$ cat src/rtl/mux_scan.sv
// mux_scan: registered N-to-1 channel selector with manual select and a
// dwell-timed auto-scan. Every output comes straight from a flop.
module mux_scan #(
    parameter int N     = 8,
    parameter int W     = 8,
    parameter int DWELL = 4,
    localparam int SW   = $clog2(N)
) (
    input  logic            clk,
    input  logic            rst_n,
    input  logic [N*W-1:0]  i,
    input  logic [SW-1:0]   s,
    input  logic            mode,
    input  logic            en,
    output logic [W-1:0]    x,
    output logic [SW-1:0]   ch,
    output logic            valid,
    output logic            wrap,
    output logic            err
);

    typedef enum logic [1:0] {
        IDLE = 2'd0,
        MAN  = 2'd1,
        SCAN = 2'd2
    } state_t;

    localparam logic [7:0]    DWELL_LAST = 8'(DWELL - 1);
    localparam logic [SW-1:0] CHAN_LAST  = SW'(N - 1);

    state_t          state_r, state_s;
    logic [7:0]      dwell_r, dwell_s;
    logic [SW-1:0]   chan_r,  chan_s;
    logic [W-1:0]    x_r,     x_s;
    logic [SW-1:0]   ch_r,    ch_s;
    logic            valid_r, valid_s;
    logic            wrap_r,  wrap_s;
    logic            err_r,   err_s;
    // Set when the scan steps N-1 -> 0 so the wrap pulse lands on the
    // first sample of channel 0 rather than on the stepping edge.
    logic            pend_r,  pend_s;
    logic            s_ok_s;

    // Channel picker written as a compare loop so that selects beyond N-1
    // (non-power-of-2 N) never index outside the packed bus.
    function automatic logic [W-1:0] pick(input logic [N*W-1:0] d,
                                          input logic [SW-1:0]  k);
        logic [W-1:0] r;
        r = '0;
        for (int c = 0; c < N; c++) begin
            if (k == SW'(c)) begin
                r = d[c*W +: W];
            end
        end
        return r;
    endfunction

    assign s_ok_s = ({{(32-SW){1'b0}}, s} < 32'(N));

    // Next-state and next-output logic; with en low everything holds and
    // the two pulse outputs fall to 0.
    always_comb begin
        state_s = state_r;
        dwell_s = dwell_r;
        chan_s  = chan_r;
        x_s     = x_r;
        ch_s    = ch_r;
        err_s   = err_r;
        pend_s  = pend_r;
        valid_s = 1'b0;
        wrap_s  = 1'b0;
        if (en) begin
            if ((state_r == SCAN) && mode) begin
                // Live tracking of the current scan channel.
                x_s     = pick(i, chan_r);
                ch_s    = chan_r;
                valid_s = 1'b1;
                err_s   = 1'b0;
                wrap_s  = pend_r;
                pend_s  = 1'b0;
                if (dwell_r == DWELL_LAST) begin
                    dwell_s = 8'd0;
                    if (chan_r == CHAN_LAST) begin
                        chan_s = {SW{1'b0}};
                        pend_s = 1'b1;
                    end else begin
                        chan_s = chan_r + SW'(1);
                    end
                end else begin
                    dwell_s = dwell_r + 8'd1;
                end
            end else if (mode) begin
                // Entry into SCAN from IDLE or MAN: latch start channel.
                state_s = SCAN;
                chan_s  = s_ok_s ? s : {SW{1'b0}};
                dwell_s = 8'd0;
                pend_s  = 1'b0;
            end else begin
                // Manual select; a mode drop in SCAN lands here on the same
                // edge, beating any pending dwell step or wrap.
                state_s = MAN;
                pend_s  = 1'b0;
                if (s_ok_s) begin
                    x_s     = pick(i, s);
                    ch_s    = s;
                    valid_s = 1'b1;
                    err_s   = 1'b0;
                end else begin
                    err_s   = 1'b1;
                end
            end
        end else begin
            state_s = state_r;
        end
    end

    // State and output registers with asynchronous clear.
    always_ff @(posedge clk or negedge rst_n) begin
        if (!rst_n) begin
            state_r <= IDLE;
            dwell_r <= 8'd0;
            chan_r  <= {SW{1'b0}};
            x_r     <= {W{1'b0}};
            ch_r    <= {SW{1'b0}};
            valid_r <= 1'b0;
            wrap_r  <= 1'b0;
            err_r   <= 1'b0;
            pend_r  <= 1'b0;
        end else begin
            state_r <= state_s;
            dwell_r <= dwell_s;
            chan_r  <= chan_s;
            x_r     <= x_s;
            ch_r    <= ch_s;
            valid_r <= valid_s;
            wrap_r  <= wrap_s;
            err_r   <= err_s;
            pend_r  <= pend_s;
        end
    end

    assign x     = x_r;
    assign ch    = ch_r;
    assign valid = valid_r;
    assign wrap  = wrap_r;
    assign err   = err_r;

endmodule
$ cat config.mk
export PLATFORM = ihp-sg13g2
export DESIGN_NAME = mux_scan
export DESIGN_NICKNAME = d
export VERILOG_FILES = /design/src/rtl/mux_scan.sv
export SDC_FILE = /design/constraint.sdc
export NUM_CORES = 1
export LEC_CHECK = 0
export BUFFER_PORTS_ARGS = -buffer_cell sg13g2_buf_2
export CAP_MARGIN = 25
export CORE_ASPECT_RATIO = 0.6
export CORE_MARGIN = 30
export CORE_UTILIZATION = 48
export CTS_CLUSTER_SIZE = 8
export DETAILED_ROUTE_END_ITERATION = 10
export HOLD_SLACK_MARGIN = 0.05
export PLACE_DENSITY = 0.79
export RECOVER_POWER = 25
export SETUP_SLACK_MARGIN = 0.15
export SKIP_CTS_REPAIR_TIMING = 1
export SLEW_MARGIN = 30
export SYNTH_ARGS = -nofsm -noshare
export SYNTH_HDL_FRONTEND = slang
export SYNTH_SLANG_ARGS = --single-unit
$ cat constraint.sdc
create_clock -name clk -period 1 [get_ports clk]
set_input_delay 0.2 -clock clk [delete_from_list [all_inputs] [get_ports clk]]
set_output_delay 0.2 -clock clk [all_outputs]
set_load 0.02 [all_outputs]
[Word-level counts from Yosys, hierarchy flattened]
Index checks and enable logic that the tools add are counted.
Widths: inputs -> output; s select.
Cells by class
  add/subtract/negate cells: 2
  equal/unequal tests: 18
  multiplexer cells: 38
  bitwise logic cells: 1
  reduce and logical (&&, ||, !) cells: 8
Operators by type and width (count)
  $mux 8: 21
  $eq 3x3->1 const B: 8
  $mux 3: 6
  $eq 3x2->1 const B: 4
  $mux 1: 10
  $add 8x1->8 const B: 1
  $eq 8x2->1 const B: 1
  $eq 3x1->1 const B: 2
  $logic_not 3->1: 2
  $reduce_and 2->1: 3
  $ne 2x1->1 const B: 2
  $add 3x1->3 const B: 1
  $reduce_and 3->1: 1
  $eq 2x2->1 const B: 1
  $mux 2: 1
  $reduce_bool 2->1: 1
  $logic_and 1x1->1: 1
  $not 1->1: 1
Storage, ports and cells
  flip-flop bits (word level): 28
  input port bits: 71
  output and inout bits: 14

[Logic depth before layout (Yosys ltp)]
Gate-level depths: netlist of run 1.
  word-level depth: 11
  gate-level depth with buffers: 7
  depth with buffers taken out: 5

[Worst setup path before layout of run 1]
OpenSTA, ideal clock, no wires.
  kind: reg-to-reg
  start point: reg dwell_r[3]
  end point: reg chan_r[2]
  setup time: 119 ps
  arrival time: 851 ps
  path slack: 31 ps
  cell stages (with the launch flop): 6
  clock period less this slack: 969 ps
  cells stage by stage: dfrbpq_1 nor4_2 nand4_1 a21oi_2 a21oi_2 a21o_1
Between the ends
  longest elaborated chain between the ends: 3
Ends and longest elaborated chain
  from (decl): RTL line 32  | logic [7:0] dwell_r, dwell_s;
  from (signal assigned): RTL line 131  | dwell_r <= dwell_s;
  $eq 8x2->1: RTL line 81  | if (dwell_r == DWELL_LAST) begin
  $ne 2x1->1 (no source line)
  $reduce_and 3->1 (no source line)
  to (signal assigned): RTL line 122  | chan_r <= {SW{1'b0}};
  to (signal assigned): RTL line 132  | chan_r <= chan_s;
  to (decl): RTL line 33  | logic [SW-1:0] chan_r, chan_s;
No other way between the ends.
A chain may end at the register's enable or synchronous reset.

[Final worst setup path of run 1]
  start point: reg dwell_r[6]
  end point: reg chan_r[2]
Same word-level chain as after synthesis.

==> summary by stage, run 1 <==
Outcome
The run finished, with violations left. The checks that failed: setup timing.

Global route
The first global-routing pass estimated 20200 um of wire. The initial antenna violation count was 0. The maximum number of pins on one net before global-route repair is 9. Global routing used between 7 and 8% of the available tracks across all layers. The aggregate global routing overflow is 0. The number of global-route vias before repair is 2961.

Logic synthesis
The prevailing post-synth register cell is dfrbpq_1. After synthesis, the largest family of logic cells by area is simple AND/OR/NAND/NOR gates. The xor/xnor share of the synthesized area is 0%. The post-synth design cell area is 4309 sq um. In this run, synthesis produced a sequential element count of 27. The yosys synthesis warning count is 1. The post-synthesis simple-gate area fraction is between 20% and 30%. After synthesis, flip-flops and latches occupy 30.70% of the total area. Synthesis produced 292 cells. A synthesized cell averages 14.76 sq um. Summing the areas of all compound-gate instances in the mapped netlist gives 21.92% of the synthesized area. The synthesized net count is 363. The count of different cell masters after synthesis is 32.

Of the post-synthesis cell area, the part taken by muxes is 17.98%.

Hold path
The startpoint of the lowest-slack hold path is en. The type of the tightest min-delay check is input port to flop.

STA
The slew at the pin closest to its max-slew limit is ~0.26 ns. The final critical delay including setup and external delays is 1.144 ns. In this run the tightest slew margin relative to its limit is 89.72%. The top achievable clock speed is about 870 MHz. The final worst setup slack is -0.1441 ns. The portion of the clock cycle consumed by the worst path in the final layout is 114.4%. The max-slew violation total from the final report is 0. The number of hold violations in the final report is 0. The number of max-fanout violations in the final report is 0. Setup repair after global routing could not meet its margin everywhere.

The worst-case clock skew is 0.01010 ns. The number of failing setup endpoints in the final timing report is 8. Summed over all failing endpoints, the final setup total negative slack is -0.5949 ns.

Placement
The total instance count after detailed placement is 430. In this run the tool buffered the top-level ports with just over 80 buffer cells. Routability-driven placement finished with a final weighted congestion of approximately 0.6. The HPWL after detailed placement is between 10000 and 15000 um.

Layout
The number of fill cells in the layout is 417. In the final design database the tool counted 535 nets. The number of non-filler instances in the completed layout is approximately 470.

Cells with a size suffix above 1 make up 35.27% of the layout. The area growth from synthesis to layout is 41.60%. The final antenna diode count is 0.

Die
The I/O pin count is 85. The full die area is 24320 sq um. Once the floorplan was initialized, standard cells occupied 49.21% of the core. From bottom edge to top edge, the die measures ~130 um. The horizontal die dimension is about 180 um.

During tapcell insertion the tool placed 0 well taps. The region available for standard cell placement spans a little under 9000 sq um. In this run the core area contains 19 standard-cell rows.

Worst setup path
For this design, the slowest cell found on the critical path is nand4_1. The cell seen most often among critical-path stages is a21oi_2. The setup path with the least slack is of type flop to flop. In this run the critical register-to-register path is launched from dwell_r[6].

The type of element capturing the critical path is a flop. The critical path contains buffers and inverters numbering 0 combined. The critical path goes through nor4_2, nand4_1, a21oi_2, a21oi_2, a21o_1. The startpoint kind of the worst setup timing path is a flop.

The most critical setup path has its startpoint at dwell_r[6]. For this run, the slowest stage of the critical path takes between 0.2 and 0.25 ns. On the critical path the largest part of the delay comes from compound AO/OA/AOI/OAI gates. Along the worst path, the maximum fanout reaches 6. For the worst setup path, the data arrival time is 1.24 ns. At the worst endpoint, the required time is 1.09 ns.

Clock network
The clock transition time at the flip-flop clock pins of the worst setup and hold paths is 0.06 ns. The number of buffers created by CTS is 5. The clock network latency to the later pin of the worst-skew pair is 0.20 ns. The TritonCTS clock tree is done. The number of H-tree levels is 2.

The clock passes through at most 2 buffers. The sink count of the clock tree is 27. The cell chosen for the clock root is buf_4.

Detailed routing
In this run the remaining antenna-violating nets after routing total 0. For this run, the detailed router's first-pass iteration total came to 5. The average detailed-routed wire length per instance is about 32 um.

Summing over every cut layer, the via total after detailed routing is between 3000 and 4000. The total wire length is 14860 um. After detailed routing, the number of remaining DRC violations is 0.

For this block, the initial DRC count from the detailed router was 268. In the routed layout, each cell is associated on average with a via count of slightly below 7.

Pwr
The power density over cell area is 587.5 nW/um^2. Across the VDD grid, the largest voltage drop is 8.004 mV. The leakage component of the power is ~0.21 uW.

Job
The number of max-cap violations is 0.
power breakdown:
part	total, uW	switching, uW	internal [uW]
clock	468	257	211
combinational	1430	716	709
sequential	1690	77.8	1610
state kept, by name (all words and copies together) (netlist names):
name     cells
chan_r       3
ch           3
wrap         1
valid        1
dwell_r      8
pend_r       1
x            8
state_r      2
layout by cell type (no fill, tap or decap):
master    count
a21o_1        7
a21oi_1      21
a21oi_2       4
a221oi_1     15
a22oi_1      21
and2_1        5
and2_2        1
and3_2        1
and4_1        2
and4_2        1
buf_1        69
buf_16        1
buf_2        99
buf_4        11
buf_8        12
dfrbpq_1     18
dfrbpq_2      9
inv_1        12
inv_2         3
mux2_1       28
mux4_1        7
nand2_1      18
nand2_2       6
nand2b_1      3
nand3_1      15
nand3b_1      2
nand4_1       3
nor2_1       20
nor2_2        5
nor2b_1       7
nor2b_2       5
nor3_1        6
nor3_2        2
nor4_2        4
o21ai_1      19
or2_1         2
tielo         1
stage by stage:
stage	total power [uW]	hold WS [ns]	area [sq um]	setup slack, ns	util, %
after floorplan	2486	0.2541	4496	0.08089	-
after global placement	2897	0.2781	5514	-0.02575	62.97
after detailed placement	2934	0.2719	5514	-0.07222	62.97
after CTS	3381	0.2095	5607	-0.06542	64.03
after global routing	3720	0.2153	6102	-0.1569	69.69
final	3585	0.2200	6102	-0.1441	69.69
Yosys cell counts, drive strengths merged (2+ instances only):
master / count / share of area (%)
nand3b: 2 / 0.59
dfrbpq: 27 / 31
nor2: 25 / 4.2
a21oi: 25 / 5.5
and2: 6 / 1.3
or2: 2 / 0.42
nand4: 3 / 0.76
nand2b: 3 / 0.63
o21ai: 19 / 4.0
buf: 20 / 5.2
inv: 14 / 1.8
nor2b: 12 / 2.6
mux4: 7 / 6.2
mux2: 28 / 12
a22oi: 21 / 5.3
nor3: 8 / 1.7
nand2: 24 / 4.3
nor4: 4 / 1.3
and4: 3 / 1.0
nand3: 15 / 3.2
a21o: 7 / 2.1
a221oi: 15 / 5.1
cell families after synthesis:
family	after synthesis
AND/OR/NAND/NOR	108
AO/OA/AOI/OAI	87
buffers and inverters	34
other	1
multiplexers	35
flip-flops	27
layer usage:
metal | vias to the layer above | wire length (um) | GRT usage (%) | share of wire (%)
Metal3 | 216 | 7345 | 13.47 | 49
Metal2 | 1496 | 6539 | 15.38 | 44
Metal5 | - | 10 | 0 | 0.067
Metal4 | 4 | 962 | 0.05507 | 6.5
Metal1 | 1461 | - | - | -
area by class of cell:
cell class	instances	area [sq um]	share of cell area [%]
multi-input cells	230	2781	45.58
inverters	14	81.65	1.338
clock inverters	1	5.443	0.08921
tie cells	1	7.258	0.1189
flip-flops and latches	27	1339	21.94
repair buffers	185	1800	29.50
clock buffers	7	87.09	1.427
worst paths after layout:
check                             endpoint  cells past startpoint  slack [ns]
worst max register to register   chan_r[2]                      5       -0.14
worst min register to register        wrap                      1        0.29
worst min-delay path                pend_r                      2        0.22
worst max-delay path             chan_r[2]                      5       -0.14
min in group asynchronous       dwell_r[0]                      1        0.28
max in group asynchronous             x[1]                      2        0.39
Power figures use the tool's default switching activity.
==> run 2, diff against run 1 <==
Settings changed: SETUP_SLACK_MARGIN 0.15 to 0.4.
==> run 2 against run 1 <==
The run still ends with setup timing unresolved. Global-route usage fell by 0.084 points. Clock power fell by 2%. Maximum frequency rose by 0.54%. Critical path type unchanged. Critical endpoint unchanged. Largest cell class unchanged.
==> summary by stage, run 2 (synthesis results as in run 1) <==
Worst setup path
For the worst flop-to-flop path, the logic depth is 5. The worst setup path is launched from a flop. The startpoint identified for the worst register-to-register timing path is dwell_r[4]. In this run the worst setup path terminates at chan_r[2]. The flop-to-flop setup slack is -0.14 ns. The critical path is of the flop to flop type.

The worst setup path is captured at a flop. The data arrival at the endpoint of the critical path is approximately 1.2 ns. The start point of the critical path is dwell_r[4].

Along the worst path, the maximum fanout reaches 6. At the worst endpoint, the required time is approximately 1.1 ns. The endpoint of the lowest-slack register-to-register path is chan_r[2].

Clock network
In this run the number of H-tree levels came out at 2. The clock transition time at the flip-flop clock pins of the worst setup and hold paths is roughly 0.05 ns. The number of buffers on the longest clock path is 2. The sink count of the clock tree is 27. For the worst-skew pair, the clock arrives at the later sink with an insertion delay of 0.20 ns. The TritonCTS clock tree is done. The number of buffers created by CTS is 5. The cell chosen for the clock root is buf_4.

Pwr
The internal cell power is 2663 uW. The clock network fraction of total power is 12.3%. The power density over cell area is 590.0 nW/um^2. The relative contribution of combinational cells to total power is 41.3%. The power share of the sequential group is 46.4%. The worst-case IR drop observed on VDD is 12.77 mV. The analysis attributes to net switching a power of between 1000 and 1500 uW. The switching fraction of total power is between 20% and 30%. The overall power is roughly 3700 uW.

The analysis attributes to cell leakage a power of slightly above 0.2 uW.

Hold path
The type of the tightest min-delay check is input port to flop.

Die
Once the floorplan was initialized, standard cells occupied between 40% and 50% of the core. The full die area is between 20000 and 25000 sq um. The total number of tap cells is 0. The die is between 100 and 150 um tall. The standard cell core area is 8756 sq um. The I/O pin count is 85. The horizontal die dimension is 182.3 um. The number of standard-cell rows in the floorplan is 19.

STA
Setup repair after global routing could not meet its margin everywhere. Hold timing on the final database bottoms out at a slack of 0.2355 ns. The portion of the clock cycle consumed by the worst path in the final layout is 113.8%.

The number of failing setup endpoints in the final timing report is 11. The top achievable clock speed is 878.8 MHz. The number of max-fanout violations in the final report is 0. Once routing completed, OpenROAD measured the worst setup slack at -0.1379 ns. The number of hold violations in the final report is 0.

The relative slew slack is between 80% and 90%. The max-slew violation total from the final report is 0. The final critical delay including setup and external delays is approximately 1.1 ns. For the pin with the worst max-slew slack, the measured transition is 0.2759 ns. The worst-case clock skew is about 0.0095 ns.

Detailed routing
After detailed routing, the number of vias per cell comes to 6.588. The total wire length is 14640 um. The first routing iteration left 231 violations. The overall via count from detail_route is 3004. The number of nets with antenna violations after routing is 0. Dividing the detail-routed wire length by the instance count gives 32.11 um. The number of design rule violations left after detail routing is 0. The first detailed-routing pass ran for 4 iterations.

Layout
In the final layout, the share of cells above drive strength 1 is between 30% and 40%. The synthesis-to-finish area growth is 46.27%. The post-route standard cell area excluding fillers is between 6000 and 7000 sq um. The top cell types in the final layout, fill and taps aside, are 86 x buf_2, 56 x buf_1, 28 x mux2_1, 27 x buf_8. The leading cell type in the layout, fill and taps excluded is buf_2. The number of nets in the layout is 526. 0 antenna diodes ended up in the layout.

Global route
For this run the aggregate overflow at the end of global routing stands at 0. The wire length of the first global-routing pass is about 20000 um. The number of global-route vias before repair is 2963. Entering global routing, the biggest net connects 9 pins. The initial antenna violation count was 0. Global routing used 7.100% of the available tracks.

Placement
At the end of routability-driven placement, the weighted congestion stood at 0.5859. The HPWL after detailed placement is 11350 um. The placed instances occupy a cell area of 5541 sq um. The count of buffers added on input and output ports is between 80 and 90.

Outcome
The final reports fail on setup timing. The flow ran to the end, but the final reports show violations.

Job
Across the run, the number of max-cap violations was 0.
-- run 2: changes by cell type in the layout (fill, tap and decap cells not counted), sizes merged --
cell  delta
buf      -9
-- run 2: power groups by stage --
stage          registers, uW  clock network [uW]  logic (uW)
3_5_place_dp            1700                   0        1230
5_1_grt                 1740                 507        1630
4_1_cts                 1680                 462        1230
2_1_floorplan           1740                   0         760
3_3_place_gp            1700                   0        1200
6_report                1730                 457        1530
-- run 2: how the worst min path moves through the flow --
stage          startpoint          to  depth (start not counted)
6_report               en  dwell_r[1]                          3
2_1_floorplan      pend_r        wrap                          1
4_1_cts                en  dwell_r[1]                          3
5_1_grt                en  dwell_r[1]                          3
3_3_place_gp       pend_r        wrap                          1
3_5_place_dp       pend_r        wrap                          1
-- run 2: through the flow --
step	TNS, ns	utilization, %	cells	setup WS, ns
2_1_floorplan	0	-	292	0.08089
3_3_place_gp	-0.3452	63.28	426	-0.06964
3_5_place_dp	-0.7633	63.28	426	-0.1164
4_1_cts	-0.5836	64.34	434	-0.1427
5_1_grt	-1.402	71.99	456	-0.1573
6_report	-0.6278	71.99	456	-0.1379
-- run 2: cell type report --
type	count	area (sq um)
inverters	14	85.28
fillers	420	2453
repair buffers	176	1970
clock inverters	1	5.443
flip-flops and latches	27	1355
multi-input cells	230	2792
tie cells	1	7.258
clock buffers	7	87.09
-- run 2: worst max-delay path, cell delays in order, from the launching register on --
cell and delay, ns:
dfrbpq_2 0.20, nor4_2 0.18, nand4_1 0.21, a21oi_2 0.21
a21oi_2 0.10, a21o_1 0.13
-- run 2: layer usage --
layer / share of wire [%] / wire length (um) / track usage (%) / vias up
Metal2: 46 / 6678 / 15.58 / 1396
Metal1: - / - / - / 1440
Metal4: 6.5 / 956 / 0.1285 / 2
Metal3: 48 / 7004 / 12.96 / 166
Metal5: 0.014 / 2 / 0 / -
